This run uses the IHP SG13G2 PDK with a modified .lib file. The gates' delay, capacitance and power values were changed, so the results differ from those of the original IHP SG13G2. The other PDK files (.lef, .gds, wire RC) are unchanged.

<file path="config.mk">
export PLATFORM = ihp-sg13g2
export DESIGN_NAME = uart_rx_fifo
export DESIGN_NICKNAME = d
export VERILOG_FILES = /design/src/rtl/uart_rx_fifo.sv
export SDC_FILE = /design/constraint.sdc
export NUM_CORES = 1
export LEC_CHECK = 0
export ABC_AREA = 1
export BUFFER_PORTS_ARGS = -buffer_cell sg13g2_buf_2
export CORE_UTILIZATION = 59
export DETAILED_ROUTE_END_ITERATION = 10
export HOLD_SLACK_MARGIN = 0.03
export LIB_FILES = /design/modified/sg13g2_stdcell_typ_1p20V_25C.lib
export PLACE_DENSITY_LB_ADDON = 0.12
export SYNTH_ARGS = -nofsm -noshare
export SYNTH_HDL_FRONTEND = slang
export SYNTH_SLANG_ARGS = --single-unit
export TNS_END_PERCENT = 10
</file>
<file path="constraint.sdc">
create_clock -name clk -period 1.5 [get_ports clk]
set_input_delay 0.15 -clock clk [delete_from_list [all_inputs] [get_ports clk]]
set_output_delay 0.15 -clock clk [all_outputs]
set_load 0.005 [all_outputs]
</file>
<file path="src/rtl/uart_rx_fifo.sv">
// 16x-oversampled UART receiver with majority-vote sampling, break detection
// and a first-word-fall-through receive FIFO carrying per-entry error tags.
module uart_rx_fifo #(
    parameter int   CLOCK     = 12_000_000,
    parameter int   BAUD      = 9600,
    parameter int   DATABITS  = 8,
    parameter int   PARITY    = 0,
    parameter int   STOPBITS  = 1,
    parameter logic IDLELEVEL = 1'b1,
    parameter logic DATAINV   = 1'b0,
    parameter int   FIFODEPTH = 8
) (
    input  logic                         clk,
    input  logic                         reset,
    input  logic                         rx_pin,
    input  logic                         rd,
    input  logic                         clearerr,
    output logic [DATABITS-1:0]          data,
    output logic                         data_perr,
    output logic                         data_ferr,
    output logic                         valid,
    output logic [$clog2(FIFODEPTH):0]   count,
    output logic                         overrun,
    output logic                         framing,
    output logic                         parity_err,
    output logic                         break_det
);

    localparam int DIV_RAW = CLOCK / (BAUD * 16);
    localparam int DIV     = (DIV_RAW < 1) ? 1 : DIV_RAW;
    localparam int DW      = (DIV > 1) ? $clog2(DIV) : 1;
    localparam int AW      = $clog2(FIFODEPTH);
    localparam int CW      = $clog2(FIFODEPTH) + 1;
    localparam int EW      = DATABITS + 2;

    typedef enum logic [2:0] {
        S_IDLE,
        S_START,
        S_DATA,
        S_PAR,
        S_STOP,
        S_BRKW
    } state_t;

    state_t state;
    state_t state_nx;

    logic          s_meta;
    logic          s;
    logic [DW-1:0] div_cnt;
    logic          tick;
    logic [3:0]    tcnt;
    logic          t7;
    logic          t8;
    logic          t9;
    logic          t15;
    logic          v7;
    logic          v8;
    logic          maj;
    logic [3:0]    bitcnt;
    logic [DATABITS-1:0] sh;
    logic          perr_r;
    logic          ferr_r;
    logic          brk_r;
    logic          stop_last;
    logic          brk_now;
    logic          ferr_now;
    logic          frame_push;
    logic          frame_brk;

    logic [EW-1:0] mem [FIFODEPTH];
    logic [AW-1:0] wptr;
    logic [AW-1:0] rptr;
    logic [CW-1:0] cnt;
    logic          pop;
    logic          full;
    logic          wr;
    logic          drop;

    // Two-flop synchroniser; everything downstream sees only s.
    always_ff @(posedge clk) begin
        if (reset) begin
            s_meta <= IDLELEVEL;
            s      <= IDLELEVEL;
        end else begin
            s_meta <= rx_pin;
            s      <= s_meta;
        end
    end

    assign tick = (state != S_IDLE) && (state != S_BRKW)
                  && (div_cnt == DW'(DIV - 1));

    always_ff @(posedge clk) begin
        if (reset || state == S_IDLE || state == S_BRKW) begin
            div_cnt <= '0;
        end else if (div_cnt == DW'(DIV - 1)) begin
            div_cnt <= '0;
        end else begin
            div_cnt <= div_cnt + 1'b1;
        end
    end

    always_ff @(posedge clk) begin
        if (reset || state == S_IDLE || state == S_BRKW) begin
            tcnt <= '0;
        end else if (tick) begin
            tcnt <= tcnt + 1'b1;
        end
    end

    assign t7  = tick && (tcnt == 4'd7);
    assign t8  = tick && (tcnt == 4'd8);
    assign t9  = tick && (tcnt == 4'd9);
    assign t15 = tick && (tcnt == 4'd15);

    always_ff @(posedge clk) begin
        if (reset) begin
            v7 <= IDLELEVEL;
            v8 <= IDLELEVEL;
        end else begin
            if (t7) v7 <= s;
            if (t8) v8 <= s;
        end
    end

    assign maj = (v7 & v8) | (v7 & s) | (v8 & s);

    // Bit index restarts whenever the FSM changes state.
    always_ff @(posedge clk) begin
        if (reset || state_nx != state) begin
            bitcnt <= '0;
        end else if (t15) begin
            bitcnt <= bitcnt + 1'b1;
        end
    end

    always_ff @(posedge clk) begin
        if (reset) begin
            sh <= '0;
        end else if (state == S_DATA && t9) begin
            sh <= {maj ^ DATAINV, sh[DATABITS-1:1]};
        end
    end

    // Per-frame error and break accumulators.
    always_ff @(posedge clk) begin
        if (reset || state == S_IDLE) begin
            perr_r <= 1'b0;
            ferr_r <= 1'b0;
            brk_r  <= 1'b1;
        end else if (t9) begin
            if (state == S_PAR) begin
                perr_r <= (PARITY == 1) ? ~(^sh ^ maj) : (^sh ^ maj);
            end
            if (state == S_STOP && maj != IDLELEVEL) begin
                ferr_r <= 1'b1;
            end
            if (state == S_DATA || state == S_PAR
                || (state == S_STOP && bitcnt == 4'd0)) begin
                brk_r <= brk_r & (maj != IDLELEVEL);
            end
        end
    end

    assign stop_last = (state == S_STOP) && t9
                       && (bitcnt == 4'(STOPBITS - 1));
    assign brk_now   = brk_r
                       && ((bitcnt == 4'd0) ? (maj != IDLELEVEL) : 1'b1);
    assign ferr_now  = ferr_r | (maj != IDLELEVEL);

    always_ff @(posedge clk) begin
        if (reset) begin
            state <= S_IDLE;
        end else begin
            state <= state_nx;
        end
    end

    always_comb begin
        state_nx = state;
        unique case (state)
            S_IDLE: begin
                if (s != IDLELEVEL) state_nx = S_START;
            end
            S_START: begin
                if (t9 && maj == IDLELEVEL) state_nx = S_IDLE;
                else if (t15) state_nx = S_DATA;
            end
            S_DATA: begin
                if (t15 && bitcnt == 4'(DATABITS - 1)) begin
                    state_nx = (PARITY != 0) ? S_PAR : S_STOP;
                end
            end
            S_PAR: begin
                if (t15) state_nx = S_STOP;
            end
            S_STOP: begin
                if (stop_last) state_nx = brk_now ? S_BRKW : S_IDLE;
            end
            S_BRKW: begin
                if (s == IDLELEVEL) state_nx = S_IDLE;
            end
            default: state_nx = S_IDLE;
        endcase
    end

    always_comb begin
        frame_push = 1'b0;
        frame_brk  = 1'b0;
        if (stop_last) begin
            frame_push = !brk_now;
            frame_brk  = brk_now;
        end
    end

    assign pop  = rd && (cnt != '0);
    assign full = (cnt == CW'(FIFODEPTH));
    assign wr   = frame_push && (!full || pop);
    assign drop = frame_push && full && !pop;

    always_ff @(posedge clk) begin
        if (wr) begin
            mem[wptr] <= {ferr_now, perr_r, sh};
        end
    end

    always_ff @(posedge clk) begin
        if (reset) begin
            wptr <= '0;
            rptr <= '0;
            cnt  <= '0;
        end else begin
            if (wr)  wptr <= wptr + 1'b1;
            if (pop) rptr <= rptr + 1'b1;
            if (wr && !pop) begin
                cnt <= cnt + 1'b1;
            end else if (!wr && pop) begin
                cnt <= cnt - 1'b1;
            end
        end
    end

    // A set event in the same cycle as clearerr keeps the flag high.
    always_ff @(posedge clk) begin
        if (reset) begin
            overrun    <= 1'b0;
            framing    <= 1'b0;
            parity_err <= 1'b0;
            break_det  <= 1'b0;
        end else begin
            overrun    <= drop | (overrun & ~clearerr);
            framing    <= (frame_push & ferr_now) | (framing & ~clearerr);
            parity_err <= (frame_push & perr_r) | (parity_err & ~clearerr);
            break_det  <= frame_brk | (break_det & ~clearerr);
        end
    end

    assign valid     = (cnt != '0);
    assign count     = cnt;
    assign data      = valid ? mem[rptr][DATABITS-1:0] : '0;
    assign data_perr = valid ? mem[rptr][DATABITS] : 1'b0;
    assign data_ferr = valid ? mem[rptr][DATABITS+1] : 1'b0;

endmodule

</file>
<file path="ihp-sg13g2_excerpts/config.mk">
# Excerpt of ihp-sg13g2/config.mk
# The design's config.mk overrides what is set with ?=.
export DONT_USE_CELLS += \
sg13g2_lgcp_1 \
sg13g2_sighold \
sg13g2_slgcp_1 \
sg13g2_dfrbp_2
export CORE_MARGIN ?= 17.5
export PLACE_DENSITY ?= 0.65
export MIN_ROUTING_LAYER    ?= Metal2
export MAX_ROUTING_LAYER    ?= Metal5
</file>
<file path="ihp-sg13g2_excerpts/tech.lef">
# Excerpt of ihp-sg13g2/lef/sg13g2_tech.lef
LAYER Metal1
  TYPE ROUTING ;
  DIRECTION HORIZONTAL ;
  PITCH 0.42 ;
  WIDTH 0.16 ;
END Metal1
LAYER Metal2
  TYPE ROUTING ;
  DIRECTION VERTICAL ;
  PITCH 0.48 ;
  WIDTH 0.20 ;
END Metal2
LAYER Metal3
  TYPE ROUTING ;
  DIRECTION HORIZONTAL ;
  PITCH 0.42 ;
  WIDTH 0.20 ;
END Metal3
LAYER Metal4
  TYPE ROUTING ;
  DIRECTION VERTICAL ;
  PITCH 0.48 ;
  WIDTH 0.20 ;
END Metal4
LAYER Metal5
  TYPE ROUTING ;
  DIRECTION HORIZONTAL ;
  PITCH 0.42 ;
  WIDTH 0.20 ;
END Metal5
# Excerpt of ihp-sg13g2/lef/sg13g2_stdcell.lef
SITE CoreSite
  CLASS CORE ;
  SIZE 0.48 BY 3.78 ;
END CoreSite
</file>
<file path="ihp-sg13g2_excerpts/setRC.tcl">
# Excerpt of ihp-sg13g2/setRC.tcl
# kohm/um and pF/um, for estimates until the routed wires are extracted.
set_layer_rc -layer Metal2 -resistance 2.53519E-03 -capacitance 1.69121E-04
set_layer_rc -layer Metal3 -resistance 1.54329E-03 -capacitance 1.82832E-04
set_layer_rc -layer Metal4 -resistance 6.31424E-04 -capacitance 1.66454E-04
set_layer_rc -layer Metal5 -resistance 6.84051E-04 -capacitance 8.57431E-05
set_wire_rc -signal -resistance 2.07259E-03 -capacitance 1.73072E-04
set_wire_rc -clock -resistance 2.48603E-03 -capacitance 1.44812E-04
</file>
<file path="ihp-sg13g2_excerpts/modified/cells.lib">
/* modified .lib: these are not the original PDK's values */
/* Excerpt of the modified library that the flow read. It holds, for a selection of cell families,
   the type with the most total area after synthesis of the first run. It also covers part of the
   worst setup path after synthesis of the first run. Some of that path's arcs have their delay
   table, with only the index points near the path's slews and loads. Where several tables fit an
   arc's edges, the slowest sets its delay; tables that set no delay on this path are left out. The
   other tables are samples, cut to their first index points. Everything else is left out. */
/* /design/modified/sg13g2_stdcell_typ_1p20V_25C.lib (modified) */
library (sg13g2_stdcell_typ_1p20V_25C) {
  delay_model : table_lookup;
  capacitive_load_unit (1,pf);
  leakage_power_unit : "1pW";
  time_unit : "1ns";
  voltage_unit : "1V";
  input_threshold_pct_fall : 50;
  input_threshold_pct_rise : 50;
  nom_voltage : 1.2;
  output_threshold_pct_fall : 50;
  output_threshold_pct_rise : 50;
  slew_lower_threshold_pct_fall : 20;
  slew_lower_threshold_pct_rise : 20;
  slew_upper_threshold_pct_fall : 80;
  slew_upper_threshold_pct_rise : 80;
  power_lut_template (POWER_7x7ds1) {
    variable_1 : input_transition_time;
    variable_2 : total_output_net_capacitance;
  }
  lu_table_template (TIMING_DELAY_7x7ds1) {
    variable_1 : input_net_transition;
    variable_2 : total_output_net_capacitance;
  }
  power_lut_template (passive_POWER_7x1ds1) {
    variable_1 : input_transition_time;
  }
  cell (sg13g2_a21oi_1) {
    area : 9.072;
    cell_leakage_power : 81.2787;
    pin (Y) {
      direction : "output";
      function : "!((A1*A2)+B1)";
      internal_power () {
        related_pin : "B1";
        rise_power (POWER_7x7ds1) {
          index_1 ("0.0186, 0.0966, 0.174");
          index_2 ("0.001, 0.0234");
          values ( \
            "0.00209454, 0.00251245", \
            "0.00203902, 0.00228001", \
            "0.00218285, 0.00220851" \
          );
        }
      }
    }
    pin (A1) {
      direction : "input";
      capacitance : 0.00367698;
      rise_capacitance : 0.00364282;
      fall_capacitance : 0.00371114;
    }
    pin (A2) {
      direction : "input";
      capacitance : 0.00372038;
      rise_capacitance : 0.0037769;
      fall_capacitance : 0.00366386;
    }
    pin (B1) {
      direction : "input";
      capacitance : 0.00351151;
      rise_capacitance : 0.00359754;
      fall_capacitance : 0.0034255;
    }
  }
  cell (sg13g2_a21oi_2) {
    area : 14.5152;
    pin (Y) {
      direction : "output";
      function : "!((A1*A2)+B1)";
      timing () {
        related_pin : "B1";
        timing_sense : negative_unate;
        timing_type : combinational;
        when : "(A1 * !A2)";
        cell_rise (TIMING_DELAY_7x7ds1) {
          index_1 ("0.0186, 0.0966, 0.174");
          index_2 ("0.001, 0.0468");
          values ( \
            "0.0257275, 0.113407", \
            "0.0422748, 0.135958", \
            "0.0519481, 0.157654" \
          );
        }
      }
    }
    pin (A1) {
      direction : "input";
      capacitance : 0.00709191;
      rise_capacitance : 0.00702489;
      fall_capacitance : 0.00715891;
    }
    pin (A2) {
      direction : "input";
      capacitance : 0.00741794;
      rise_capacitance : 0.00752906;
      fall_capacitance : 0.00730682;
    }
    pin (B1) {
      direction : "input";
      capacitance : 0.00688093;
      rise_capacitance : 0.00705361;
      fall_capacitance : 0.00670824;
    }
  }
  cell (sg13g2_and2_1) {
    area : 9.072;
    cell_leakage_power : 144.491;
    pin (X) {
      direction : "output";
      function : "(A*B)";
      timing () {
        related_pin : "A";
        timing_sense : positive_unate;
        timing_type : combinational;
        cell_rise (TIMING_DELAY_7x7ds1) {
          index_1 ("0.0186, 0.0966");
          index_2 ("0.001, 0.0234");
          values ( \
            "0.0417674, 0.0851017", \
            "0.0620469, 0.105994" \
          );
        }
      }
    }
    pin (A) {
      direction : "input";
      capacitance : 0.00274596;
      rise_capacitance : 0.00274792;
      fall_capacitance : 0.002744;
    }
    pin (B) {
      direction : "input";
      capacitance : 0.00273901;
      rise_capacitance : 0.00279666;
      fall_capacitance : 0.00268136;
    }
  }
  cell (sg13g2_buf_1) {
    area : 7.2576;
    cell_leakage_power : 100.388;
    pin (X) {
      direction : "output";
      function : "A";
    }
    pin (A) {
      direction : "input";
      capacitance : 0.00248973;
      rise_capacitance : 0.002522;
      fall_capacitance : 0.00245746;
    }
  }
  cell (sg13g2_buf_8) {
    area : 23.5872;
    pin (X) {
      direction : "output";
      function : "A";
      timing () {
        related_pin : "A";
        timing_sense : positive_unate;
        timing_type : combinational;
        cell_rise (TIMING_DELAY_7x7ds1) {
          index_1 ("0.0186, 0.0966, 0.174");
          index_2 ("0.001, 0.1872, 0.312");
          values ( \
            "0.0469311, 0.108117, 0.144966", \
            "0.0786899, 0.140864, 0.177587", \
            "0.0993518, 0.163175, 0.199819" \
          );
        }
      }
    }
    pin (A) {
      direction : "input";
      capacitance : 0.00942236;
      rise_capacitance : 0.00957974;
      fall_capacitance : 0.00926499;
    }
  }
  cell (sg13g2_dfrbpq_1) {
    area : 48.9888;
    cell_leakage_power : 714.722;
    pin (Q) {
      direction : "output";
      function : "IQ";
      timing () {
        related_pin : "CLK";
        timing_sense : non_unate;
        timing_type : rising_edge;
        cell_rise (TIMING_DELAY_7x7ds1) {
          index_1 ("0.0186, 0.0966, 0.174");
          index_2 ("0.001, 0.0234");
          values ( \
            "0.126613, 0.17946", \
            "0.157045, 0.210359", \
            "0.177837, 0.231053" \
          );
        }
      }
    }
    pin (CLK) {
      direction : "input";
      capacitance : 0.0026312;
      rise_capacitance : 0.00282088;
      fall_capacitance : 0.00240989;
      internal_power () {
        rise_power (passive_POWER_7x1ds1) {
          index_1 ("0.0186, 0.0966");
          values ( \
            "0.013919, 0.0134322" \
          );
        }
      }
    }
    pin (D) {
      direction : "input";
      capacitance : 0.00134864;
      rise_capacitance : 0.00133905;
      fall_capacitance : 0.00135823;
    }
    pin (RESET_B) {
      direction : "input";
      capacitance : 0.00483233;
      rise_capacitance : 0.00484176;
      fall_capacitance : 0.00482446;
    }
    ff (IQ,IQN) {
      clear : "RESET_B'";
      clocked_on : "CLK";
      next_state : "D";
    }
  }
  cell (sg13g2_inv_1) {
    area : 5.4432;
    cell_leakage_power : 76.8639;
    pin (Y) {
      direction : "output";
      function : "!(A)";
      internal_power () {
        related_pin : "A";
        rise_power (POWER_7x7ds1) {
          index_1 ("0.0186, 0.0966");
          index_2 ("0.001, 0.0234, 0.039");
          values ( \
            "0.00168539, 0.00216731, 0.00216068", \
            "0.00168489, 0.00189904, 0.00198414" \
          );
        }
      }
    }
    pin (A) {
      direction : "input";
      capacitance : 0.00361299;
      rise_capacitance : 0.00367819;
      fall_capacitance : 0.00354779;
    }
  }
  cell (sg13g2_inv_2) {
    area : 7.2576;
    pin (Y) {
      direction : "output";
      function : "!(A)";
      timing () {
        related_pin : "A";
        timing_sense : negative_unate;
        timing_type : combinational;
        cell_fall (TIMING_DELAY_7x7ds1) {
          index_1 ("0.0186, 0.0966");
          index_2 ("0.001, 0.0468");
          values ( \
            "0.0159186, 0.0659335", \
            "0.0314807, 0.107869" \
          );
        }
      }
    }
    pin (A) {
      direction : "input";
      capacitance : 0.00715035;
      rise_capacitance : 0.00727826;
      fall_capacitance : 0.00702242;
    }
  }
  cell (sg13g2_nand2_1) {
    area : 7.2576;
    cell_leakage_power : 61.7467;
    pin (Y) {
      direction : "output";
      function : "!(A*B)";
    }
    pin (A) {
      direction : "input";
      capacitance : 0.00253962;
      rise_capacitance : 0.00257632;
      fall_capacitance : 0.00250291;
    }
    pin (B) {
      direction : "input";
      capacitance : 0.00262075;
      rise_capacitance : 0.00272451;
      fall_capacitance : 0.00251698;
    }
  }
  cell (sg13g2_nand2_2) {
    area : 10.8864;
    pin (Y) {
      direction : "output";
      function : "!(A*B)";
      timing () {
        related_pin : "B";
        timing_sense : negative_unate;
        timing_type : combinational;
        cell_fall (TIMING_DELAY_7x7ds1) {
          index_1 ("0.0186, 0.0966, 0.174");
          index_2 ("0.001, 0.0468, 0.078");
          values ( \
            "0.0372292, 0.147835, 0.221641", \
            "0.0636646, 0.18887, 0.263471", \
            "0.0785062, 0.22389, 0.301871" \
          );
        }
      }
    }
    pin (A) {
      direction : "input";
      capacitance : 0.00492063;
      rise_capacitance : 0.00500211;
      fall_capacitance : 0.00483915;
    }
    pin (B) {
      direction : "input";
      capacitance : 0.00502755;
      rise_capacitance : 0.00523803;
      fall_capacitance : 0.00481708;
    }
  }
  cell (sg13g2_nor2_1) {
    area : 7.2576;
    cell_leakage_power : 126.044;
    pin (Y) {
      direction : "output";
      function : "!(A+B)";
    }
    pin (A) {
      direction : "input";
      capacitance : 0.00325353;
      rise_capacitance : 0.00322303;
      fall_capacitance : 0.00328402;
    }
    pin (B) {
      direction : "input";
      capacitance : 0.00312339;
      rise_capacitance : 0.00320226;
      fall_capacitance : 0.00304451;
    }
  }
  cell (sg13g2_nor3_1) {
    area : 9.072;
    pin (Y) {
      direction : "output";
      function : "!(A+B+C)";
      timing () {
        related_pin : "A";
        timing_sense : negative_unate;
        timing_type : combinational;
        cell_fall (TIMING_DELAY_7x7ds1) {
          index_1 ("0.0186, 0.0966");
          index_2 ("0.001, 0.0234, 0.039");
          values ( \
            "0.0202961, 0.0574508, 0.0819556", \
            "0.0430742, 0.0917413, 0.117881" \
          );
        }
      }
    }
    pin (A) {
      direction : "input";
      capacitance : 0.00322175;
      rise_capacitance : 0.00317804;
      fall_capacitance : 0.00326545;
    }
    pin (B) {
      direction : "input";
      capacitance : 0.00323382;
      rise_capacitance : 0.00322354;
      fall_capacitance : 0.00324411;
    }
    pin (C) {
      direction : "input";
      capacitance : 0.00310167;
      rise_capacitance : 0.00318451;
      fall_capacitance : 0.00301883;
    }
  }
  cell (sg13g2_o21ai_1) {
    area : 9.072;
    cell_leakage_power : 149.435;
    pin (Y) {
      direction : "output";
      function : "!((A1+A2)*B1)";
      timing () {
        related_pin : "A1";
        timing_sense : negative_unate;
        timing_type : combinational;
        cell_rise (TIMING_DELAY_7x7ds1) {
          index_1 ("0.0186, 0.0966, 0.174");
          index_2 ("0.001, 0.0234");
          values ( \
            "0.0641678, 0.214682", \
            "0.0915344, 0.245791", \
            "0.109329, 0.272414" \
          );
        }
      }
    }
    pin (A1) {
      direction : "input";
      capacitance : 0.00350641;
      rise_capacitance : 0.00360275;
      fall_capacitance : 0.00341008;
    }
    pin (A2) {
      direction : "input";
      capacitance : 0.00347422;
      rise_capacitance : 0.00366864;
      fall_capacitance : 0.00327981;
    }
    pin (B1) {
      direction : "input";
      capacitance : 0.00333802;
      rise_capacitance : 0.0034316;
      fall_capacitance : 0.00324443;
    }
  }
  cell (sg13g2_tiehi) {
    area : 7.2576;
    cell_leakage_power : 57.4854;
    pin (L_HI) {
      direction : "output";
      function : "1";
    }
  }
  cell (sg13g2_xnor2_1) {
    area : 14.5152;
    cell_leakage_power : 177.238;
    pin (Y) {
      direction : "output";
      function : "!(A^B)";
      timing () {
        related_pin : "A";
        timing_sense : non_unate;
        timing_type : combinational;
        cell_rise (TIMING_DELAY_7x7ds1) {
          index_1 ("0.0186, 0.0966");
          index_2 ("0.001, 0.0234, 0.039");
          values ( \
            "0.0337256, 0.115577, 0.171335", \
            "0.0508014, 0.135521, 0.191505" \
          );
        }
      }
    }
    pin (A) {
      direction : "input";
      capacitance : 0.00500339;
      rise_capacitance : 0.00503293;
      fall_capacitance : 0.00497385;
    }
    pin (B) {
      direction : "input";
      capacitance : 0.0045286;
      rise_capacitance : 0.00454755;
      fall_capacitance : 0.00450964;
    }
  }
}
</file>
(results with the modified .lib)
Word level (Yosys, flattened, before mapping)
Memories as Yosys holds them, arrays and structs flattened. A register that Yosys moved wholly into a read port is not among the register bits.
Index checks and enable logic that the tools add are counted.

word-level totals
  flip-flop bits (word level) = 47
  bits in writable memories = 80
  bits of input ports = 5
  output and inout port bits = 19
  logic and storage cells = 122
  memories = 1

cells by class
  $add $sub $neg = 7
  equal/unequal tests = 14
  muxes and demuxes = 21
  bitwise operators = 20
  reductions and logical operators = 40

memory list
  memory  words  bits a word  read ports  clocked after Yosys merged registers in  write ports  RTL line  source
  mem     8      10           1           1                                        1            71        logic [EW-1:0] mem [FIFODEPTH];

operator list
  operator                                                             number
  3-bit 2-to-1 mux                                                     10
  1-bit logical AND                                                    20
  3-bit case mux with 6 select lines                                   1
  4-bit == test (second input constant)                                4
  4-bit by 1-bit adder with 4-bit output (second input constant)       3
  1-bit bitwise AND                                                    10
  4-bit by 3-bit == test with 1-bit output (second input constant)     2
  4-bit 2-to-1 mux                                                     2
  8-bit 2-to-1 mux                                                     1
  8-bit XOR reduction                                                  1
  7-bit by 1-bit adder with 7-bit output (second input constant)       1
  7-bit == test (second input constant)                                1
  1-bit 2-to-1 mux                                                     7
  1-bit OR                                                             7
  3-bit by 1-bit adder with 3-bit output (second input constant)       2
  3-bit by 2-bit == test with 1-bit output (second input constant)     2
  3-bit == test (second input constant)                                2
  1-bit logical OR                                                     6
  2-bit AND reduction                                                  3
  1-bit logical NOT                                                    4
  4-bit logical NOT                                                    1
  4-bit nonzero test                                                   1
  4-bit by 1-bit subtractor with 4-bit output (second input constant)  1
  3-bit by 1-bit == test with 1-bit output (second input constant)     1
  other kinds (8)                                                      9

Longest topological paths before layout
Gate-level depths: netlist of the first run.

  depth after elaboration = 13
  depth in mapped cells = 18
  depth with buffers taken out = 17

Least setup slack after synthesis of the first run
OpenSTA, ideal clock, no wires.

  kind = flip-flop to flip-flop
  from = register state[0]
  to = memory mem[7][9] in the netlist's numbering
  setup time = 0.093 ns
  arrival = 1.216 ns
  required time = 1.407 ns
  path slack = 0.191 ns
  stages on the path, launching flop included = 18
  path buffers = 2
  clock period less this slack = 1.309 ns
  path through = dfrbpq_1 -> buf_16 -> nor3_1 -> nor2_2 -> nand2_2 -> nor4_2 -> nand2_2 -> inv_4 -> nand2_2 -> nor2_2 -> inv_2 -> nor2_2 -> nand2_2 -> nor2_2 -> buf_8 -> nor2_2 -> a21oi_2 -> inv_2

on the way
  longest elaborated chain between the ends = 10
  elaborated cells between the ends (all ways) = 12
  those cells by class = eq/ne: 2; mux: 3; reduce/logical: 7

ends and longest elaborated chain
  element                                                     RTL line  source
  start: declaration                                          45        state_t state;
  start signal: assignment                                    176       state <= state_nx;
  3-bit != test / 3-bit nonzero test (equally long branches)  91        assign tick = (state != S_IDLE) && (state != S_BRKW)
  1-bit logical AND                                           91
  1-bit logical AND                                           92        && (div_cnt == DW'(DIV - 1));
  1-bit logical AND                                           114       assign t9 = tick && (tcnt == 4'd9);
  1-bit logical AND *                                         166       assign stop_last = (state == S_STOP) && t9
  1-bit logical AND *                                         167       && (bitcnt == 4'(STOPBITS - 1));
  1-bit 2-to-1 mux *                                          211       if (stop_last) begin
  1-bit logical AND *                                         219       assign wr = frame_push && (!full || pop);
  1-bit 2-to-1 mux *                                          223       if (wr) begin
  1-bit 2-to-1 mux (not written as such) *                    224       mem[wptr] <= {ferr_now, perr_r, sh};
  end: declaration                                            71

Mark *: on every way between the ends. The rest lies on a longest branch, timed or not.

Worst setup path after layout of the first run
  from = register div_cnt[6]
  to = register div_cnt[6]

on the way
  longest elaborated chain between the ends = 2
  elaborated cells between the ends (all ways) = 3
  those cells by class = add/sub: 1; eq/ne: 1; reduce/logical: 1

ends and longest elaborated chain
  element                                                                                         RTL line  source
  start: declaration                                                                              50        logic [DW-1:0] div_cnt;
  start signal: assignment                                                                        100       div_cnt <= div_cnt + 1'b1;
  parallel branches: the longest is 2 deep, another holds 7-bit by 1-bit adder with 7-bit output  n/a

Parallel ways; which one is timed is not known.
A chain may end at the register's enable or synchronous reset.

Use of the excerpt's cells after synthesis of the first run
instances and area
  library cell                   number  total area (µm²)
  dfrbpq_1                       130     6368.5
  a21oi_1                        144     1306.4
  inv_1                          189     1028.8
  nor2_1                         115     834.6
  nand2_1                        44      319.3
  nor3_1                         33      299.4
  buf_1                          26      188.7
  xnor2_1                        10      145.2
  a21oi_2                        9       130.6
  buf_8                          5       117.9
  o21ai_1                        11      99.8
  inv_2                          12      87.1
  nand2_2                        7       76.2
  and2_1                         6       54.4
  tiehi                          1       7.3
  types not in the excerpt (18)  130     1497.7
  total                          872     12561.9

Slew, load and delay along the worst setup path after synthesis of the first run
OpenSTA, ideal clock, no wires.

start of the path
  kind = flip-flop to flip-flop
  clock arrival at the launching flip-flop = 0.0000 ns

arcs
  library cell  pins    edge in and out  input transition (ns)  fanout  load capacitance (pF)  arc delay (ns)  arrival at the output (ns)
  dfrbpq_1      CLK->Q  rise->rise       0.0000                 1       0.0191                 0.1619          0.1619
  buf_16        A->X    rise->rise       0.0701                 6       0.0752                 0.0804          0.2423
  nor3_1        A->Y    rise->fall       0.0291                 2       0.0093                 0.0377          0.2800
  nor2_2        A->Y    fall->rise       0.0376                 2       0.0089                 0.0506          0.3306
  nand2_2       B->Y    rise->fall       0.0416                 4       0.0180                 0.0877          0.4183
  nor4_2        D->Y    fall->rise       0.0745                 2       0.0082                 0.0901          0.5084
  nand2_2       A->Y    rise->fall       0.1006                 2       0.0196                 0.1099          0.6183
  inv_4         A->Y    fall->rise       0.0901                 4       0.0145                 0.0400          0.6583
  nand2_2       A->Y    rise->fall       0.0321                 4       0.0157                 0.0721          0.7304
  nor2_2        B->Y    fall->rise       0.0667                 3       0.0130                 0.0619          0.7923
  inv_2         A->Y    rise->fall       0.0569                 2       0.0116                 0.0381          0.8304
  nor2_2        B->Y    fall->rise       0.0278                 3       0.0114                 0.0481          0.8785
  nand2_2       A->Y    rise->fall       0.0494                 3       0.0152                 0.0775          0.9560
  nor2_2        B->Y    fall->rise       0.0681                 3       0.0224                 0.0856          1.0416
  buf_8         A->X    rise->rise       0.0829                 10      0.0592                 0.0925          1.1341
  nor2_2        B->Y    rise->fall       0.0377                 1       0.0067                 0.0239          1.1580
  a21oi_2       B1->Y   fall->rise       0.0186                 1       0.0073                 0.0378          1.1958
  inv_2         A->Y    rise->fall       0.0379                 1       0.0014                 0.0202          1.2160

end of the path
  arrival = 1.2160 ns
  required time = 1.4072 ns
  path slack = 0.1912 ns

(results with the modified .lib)
==> flow_summary.ini, run 1 <==
[sta]
hold_viol = 0
fin_worst_skew_ns = 0.00617
grt_setup_unrepaired = yes
max_freq_mhz = 607
drv_slew = 0
hold_ws_ns = 0.0481
tightest_slew_ns = 0.261
setup-tns-final_ns = -0.150
finalCriticalPeriod_ns = 1.65
setup_slack_ns = -0.147
setup_viol = 2
finalCritPeriodShare_pct = 110
drv_fanout = 1
slew-limit-headroom_pct = 89.6

[synth]
netlist_instances = 872
synth-compound-area-share_pct = 15.5
syn_area_um2 = 12600
synth-simple-area-share_pct = 19.1
synth_top_area_cell = dfrbpq_1
ys_seq_area_share_pct = 50.7
synthTopCellsByArea = dfrbpq_1 51%, a21oi_1 10%, inv_1 8.2%, nor2_1 6.6%, nand2_1 2.5%
synth_top_area_share_pct = 50.7
synth-seq-cells = 130
yosysUniqueCellTypes = 33
yosysWarnings = 1
synthXorXnorAreaFrac_pct = 1.16
synth_comb_area_leader = simple AND/OR/NAND/NOR gates
syn_avg_cell_area_um2 = 14.4
synthMuxAreaShare_pct = 0

[floorplanning]
std_cell_rows = 38
io_pins = 24
initial_core_util_pct = 60.1
fp.dieH_um = 181
die_area_um2 = 32700
nWellTaps = 0
core_area_um2 = 20900
dieWidth_um = 181

[global_routing]
grt_pass1_vias = 5795
grt-ovfl-total = 0
grt_pass1_wl_um = 35600
antenna_found_initial = 0
track_usage_pct = 9.29
grt_max_degree = 17

[clock_network]
clkLatencyLatePin_ns = 0.31
numCtsBuffers = 49
clockRootBuffer = buf_8
clock_sinks = 130
h-tree-depth = 5
cts_tree = built
clk_pin_slew_ns = 0.02
clockBufferDepth = 3

[critical_path]
crit_required_ns = 1.71
endpoint_kind = flop
critPathArrivalTime_ns = 1.85
max_stage_delay_ns = 0.16
path_class = reg2reg
cp_common_cell = buf_1
slowest_stage = dfrbpq_2
critPathMaxFanout = 2
critPathLaunchType = flop

[pwr]
irDropWorstVdd_mv = 13.3
p_per_area_nw_per_um2 = 693
power.total_mw = 11.1
leakage_nw = 443

[placement]
place_ws_ns = -0.0370
place.gp.congestion = 0.500
post_dp_cell_area_um2 = 13800
placement.io_buffers = 23
dp_cells = 1038
hpwl_um = 16000

[finish]
layout.core_utilization_pct = 76.4
nets = 1133
diodes = 0
final_area_um2 = 16000
final_cell_mix = 188 x inv_1, 140 x a21oi_1, 130 x tiehi
fillers = 909
fin_cells = 1128
syn2layout_area_growth_pct = 27.1
drive_gt1_share_pct = 18.5
final_common_cell = inv_1

[drt]
drtIter0Drc = 392
wl_per_cell_um = 20.2
finalWirelength_um = 22800
drc = 0
viasPerCell = 5.27
drt_first_pass_iters = 4
ant_nets = 0
vias = 5948

[hold_path]
min_path_type = in2reg

[status]
status = finished, violations left
violations = max-fanout violations, negative setup slack

[run]
max_cap_viol_count = 0
## state kept, by name (all words and copies together) (netlist names), 3 cells and up, named ones only
| name | flops |
|---|---|
| state | 3 |
| wptr | 3 |
| mem | 80 |
| tcnt | 4 |
| bitcnt | 4 |
| count | 4 |
| div_cnt | 7 |
| sh | 8 |
| rptr | 3 |
## cell usage after synthesis (all sizes together)
library cell,number
nor3,35
nor2,130
nand3,6
dfrbpq,130
a21oi,153
a22oi,26
inv,205
buf,49
and3,2
a21o,10
nand2,51
nor4,9
o21ai,11
nand4,2
nor2b,7
tiehi,1
and2,6
xnor2,10
nand2b,25
nand3b,4
## worst max-delay path, delay by kind of cell, from the launching register on
family                 cells  cell delay [ns]
flip-flops                 1             0.16
AND/OR/NAND/NOR            2             0.09
buffers and inverters     23             1.30
## repair_timing
item / CTS / global route
pin swaps: 3 / 11
setup buffers: 10 / 31
hold buffers: 2 / 0
endpoints found under the hold margin: 6 / 0
resized for setup: 5 / 73
endpoints found under the setup margin: 41 / 91
## power by group
group / total (mW) / switching [mW] / internal, mW
Combinational: 0.750 / 0.506 / 0.244
Sequential: 5.88 / 0.0524 / 5.83
Clock: 4.43 / 1.32 / 3.11
## per-layer routing
metal   track usage, %  share of wire (%)  wire [um]  up-vias
Metal5               0                  0          0        -
Metal4           0.273                4.4        999        0
Metal3            14.0                 42       9610      175
Metal2            24.1                 54      12200     2568
Metal1               -                  -          -     3205
## logic make-up (layout without fill, tap and decap cells)
kind of cell / Yosys count / after routing
compound gates: 200 / 200
xor+xnor: 10 / 10
buf+inv: 254 / 381
flops: 130 / 130
other cells: 1 / 130
simple gates: 277 / 277
## final timing paths
kind | startpoint | endpoint | slack [ns] | cells past startpoint
setup / recovery | div_cnt[6]$_SDFF_PP0_ | div_cnt[6]$_SDFF_PP0_ | -0.15 | 25
hold / removal | clearerr | parity_err$_SDFF_PP0_ | 0.05 | 4
setup reg to reg | div_cnt[6]$_SDFF_PP0_ | div_cnt[6]$_SDFF_PP0_ | -0.15 | 25
hold reg to reg | div_cnt[0]$_SDFF_PP0_ | div_cnt[0]$_SDFF_PP0_ | 0.21 | 1
## area by class of cell
cell class	count	area [um^2]	area share, %
clock buffers	51	1520	9.53
flip-flops and latches	130	6380	39.9
tie cells	130	943	5.91
multi-input cells	487	4640	29.1
repair buffers	125	1300	8.15
inverters	205	1180	7.42
No activity file was read; power rests on OpenSTA's default activity.
==> inputs of run 2 (changes only) <==
CORE_MARGIN = 25   (was not set)
HOLD_SLACK_MARGIN = 0.02   (was 0.03)
MAX_ROUTING_LAYER = Metal4   (was not set)
(results with the modified .lib)
==> run 2 against run 1 <==
The flow finishes with violations (max-fanout violations); final cell count decreased by 0.89%; global-route usage increased by 1.6 points; register-to-register slack improved by 0.16 ns; worst setup slack improved by 0.16 ns; sequential cell count unchanged; combinational power increased by 4.1%; sequential share of layout area increased by 0.13 points; via count about the same; non-clock buffer count decreased by 10; critical path type unchanged; critical endpoint is now mem[5][2]$_DFFE_PP_.
==> flow_summary.ini, run 2 (synthesis gave the netlist of run 1 again) <==
[clock_network]
numCtsBuffers = 49
clk_pin_slew_ns = 0.02
clockBufferDepth = 3
cts_tree = built
clock_sinks = 130
h-tree-depth = 5
clkLatencyLatePin_ns = 0.32
clockRootBuffer = buf_8

[sta]
finalCritPeriodShare_pct = 99.1
slew-limit-headroom_pct = 90.7
hold_viol = 0
fin_worst_skew_ns = 0.00607
tightest_slew_ns = 0.232
finalCriticalPeriod_ns = 1.49
drv_fanout = 1
drv_slew = 0
grt_setup_unrepaired = yes
setup_viol = 0
max_freq_mhz = 672
setup-tns-final_ns = 0

[finish]
diodes = 0
regMostFlops = mem
multi_input_area_um2 = 4610
nets = 1123
syn2layout_area_growth_pct = 26.6
largest_reg_flops = 80
final_area_um2 = 15900
final_common_cell = inv_1
largestRegisters = mem: 80 flops, sh: 8 flops, div_cnt: 7 flops
fillers = 933
register_area_um2 = 6370
drive_gt1_share_pct = 17.4
final_cell_mix = 188 x inv_1, 138 x a21oi_1, 130 x tiehi

[global_routing]
grt_pass1_wl_um = 35800
track_usage_pct = 10.9
grt_max_degree = 17
antenna_found_initial = 0
grt-ovfl-total = 0
grt_pass1_vias = 5994

[pwr]
swShare_pct = 17.0
seqPwrFrac_pct = 53.0
p_per_area_nw_per_um2 = 696
leakage_nw = 443
p_int_mw = 9.19
irDropWorstVdd_mv = 17.6
combPwrFrac_pct = 7.1
switchingPower_mw = 1.88
pwr-share-clk_pct = 39.9

[critical_path]
max_stage_delay_ns = 0.19
critical-path-top-delay-family = simple AND/OR/NAND/NOR gates
path_class = reg2reg
endpoint_kind = flop
r2r_setup_slack_ns = 0.01
critPathLaunchType = flop
critPathMaxFanout = 6
crit_buf_inv = 3
path_cells = inv_4, nor2_2, nand2_2, nor2b_2, nand2_2, nor4_2, nand3_1, nand2b_1, nor2_2, nand4_1, buf_4, buf_2, nor2_1, a21oi_1
critPathArrivalTime_ns = 1.71
crit_required_ns = 1.72
slowest_stage = nand4_1

[placement]
place.gp.congestion = 0.610
post_dp_cell_area_um2 = 13800
placement.io_buffers = 23
hpwl_um = 16300

[hold_path]
min_path_type = in2reg

[floorplanning]
dieWidth_um = 196
core_area_um2 = 20900
initial_core_util_pct = 60.1
nWellTaps = 0
die_area_um2 = 38400
io_pins = 24
fp.dieH_um = 196
std_cell_rows = 38

[drt]
route.metal3.wl_um = 9700
dr.max_layer_used = Metal4
drtIter0Drc = 347
vias = 5947
drc = 0
finalWirelength_um = 22900
drt_first_pass_iters = 5
ant_nets = 0
wl_per_cell_um = 20.5
metal4WireLength_um = 873
wl_metal2_um = 12400
viasPerCell = 5.32

[status]
violations = max-fanout violations
status = finished, violations left

[run]
max_cap_viol_count = 0
==> run 2: path summary, 6_finish.rpt <==
kind | from | endpoint | cells past startpoint
min reg2reg | div_cnt[0]$_SDFF_PP0_ | div_cnt[0]$_SDFF_PP0_ | 1
min | clearerr | parity_err$_SDFF_PP0_ | 4
max | div_cnt[6]$_SDFF_PP0_ | mem[5][2]$_DFFE_PP_ | 14
max reg2reg | div_cnt[6]$_SDFF_PP0_ | mem[5][2]$_DFFE_PP_ | 14
==> run 2: through the flow <==
stage | worst slack, ns | hold WS [ns] | utilization, % | cells | power [mW]
floorplan | 0.191 | 0.201 | - | 1001 | 6.40
global placement | 0.0148 | 0.214 | 66.2 | 1043 | 6.65
detailed placement | -0.0244 | 0.219 | 66.2 | 1043 | 6.66
CTS | -0.0114 | 0.0384 | 73.7 | 1097 | 11.1
global route | -0.109 | 0.0373 | 76.2 | 1118 | 11.4
finish | 0.0130 | 0.0382 | 76.2 | 1118 | 11.1
==> run 2: area by class of cell <==
cell class	instances	area share (%)
inverter	205	7.45
clock buffer	51	9.57
sequential	130	40.1
timing repair buffer	115	8.04
multi-input combinational	487	29.0
tie	130	5.93
==> run 2: worst reg2reg max path, stage by stage (launching register included) <==
cell	delay (ns)
dfrbpq_2	0.16
inv_4	0.03
nor2_2	0.04
nand2_2	0.05
nor2b_2	0.06
nand2_2	0.09
nor4_2	0.11
nand3_1	0.15
nand2b_1	0.15
nor2_2	0.08
nand4_1	0.19
buf_4	0.14
buf_2	0.08
nor2_1	0.04
a21oi_1	0.03
==> run 2: power groups by stage <==
| stage | sequential, mW | combinational (mW) | clock (mW) |
|---|---|---|---|
| after detailed placement | 5.91 | 0.752 | 0 |
| after global routing | 5.88 | 0.869 | 4.63 |
| after CTS | 5.87 | 0.765 | 4.44 |
| final | 5.87 | 0.781 | 4.42 |
| after global placement | 5.91 | 0.744 | 0 |
| after floorplan | 5.89 | 0.510 | 0 |
==> run 2: timing repair <==
item                                    CTS  global route
pin swaps                                 1            13
cloned                                    0             0
setup buffers                             1            21
endpoints found under the hold margin     4             0
endpoints found under the setup margin    8            86
gates resized for setup                   1            55
hold buffers                              2             0
==> run 2: per-layer routing <==
metal / global-route usage, % / vias up
Metal1: - / 3185
Metal2: 20.0 / 2612
Metal3: 12.3 / 150
Metal4: 0.0115 / 0
Metal5: - / -
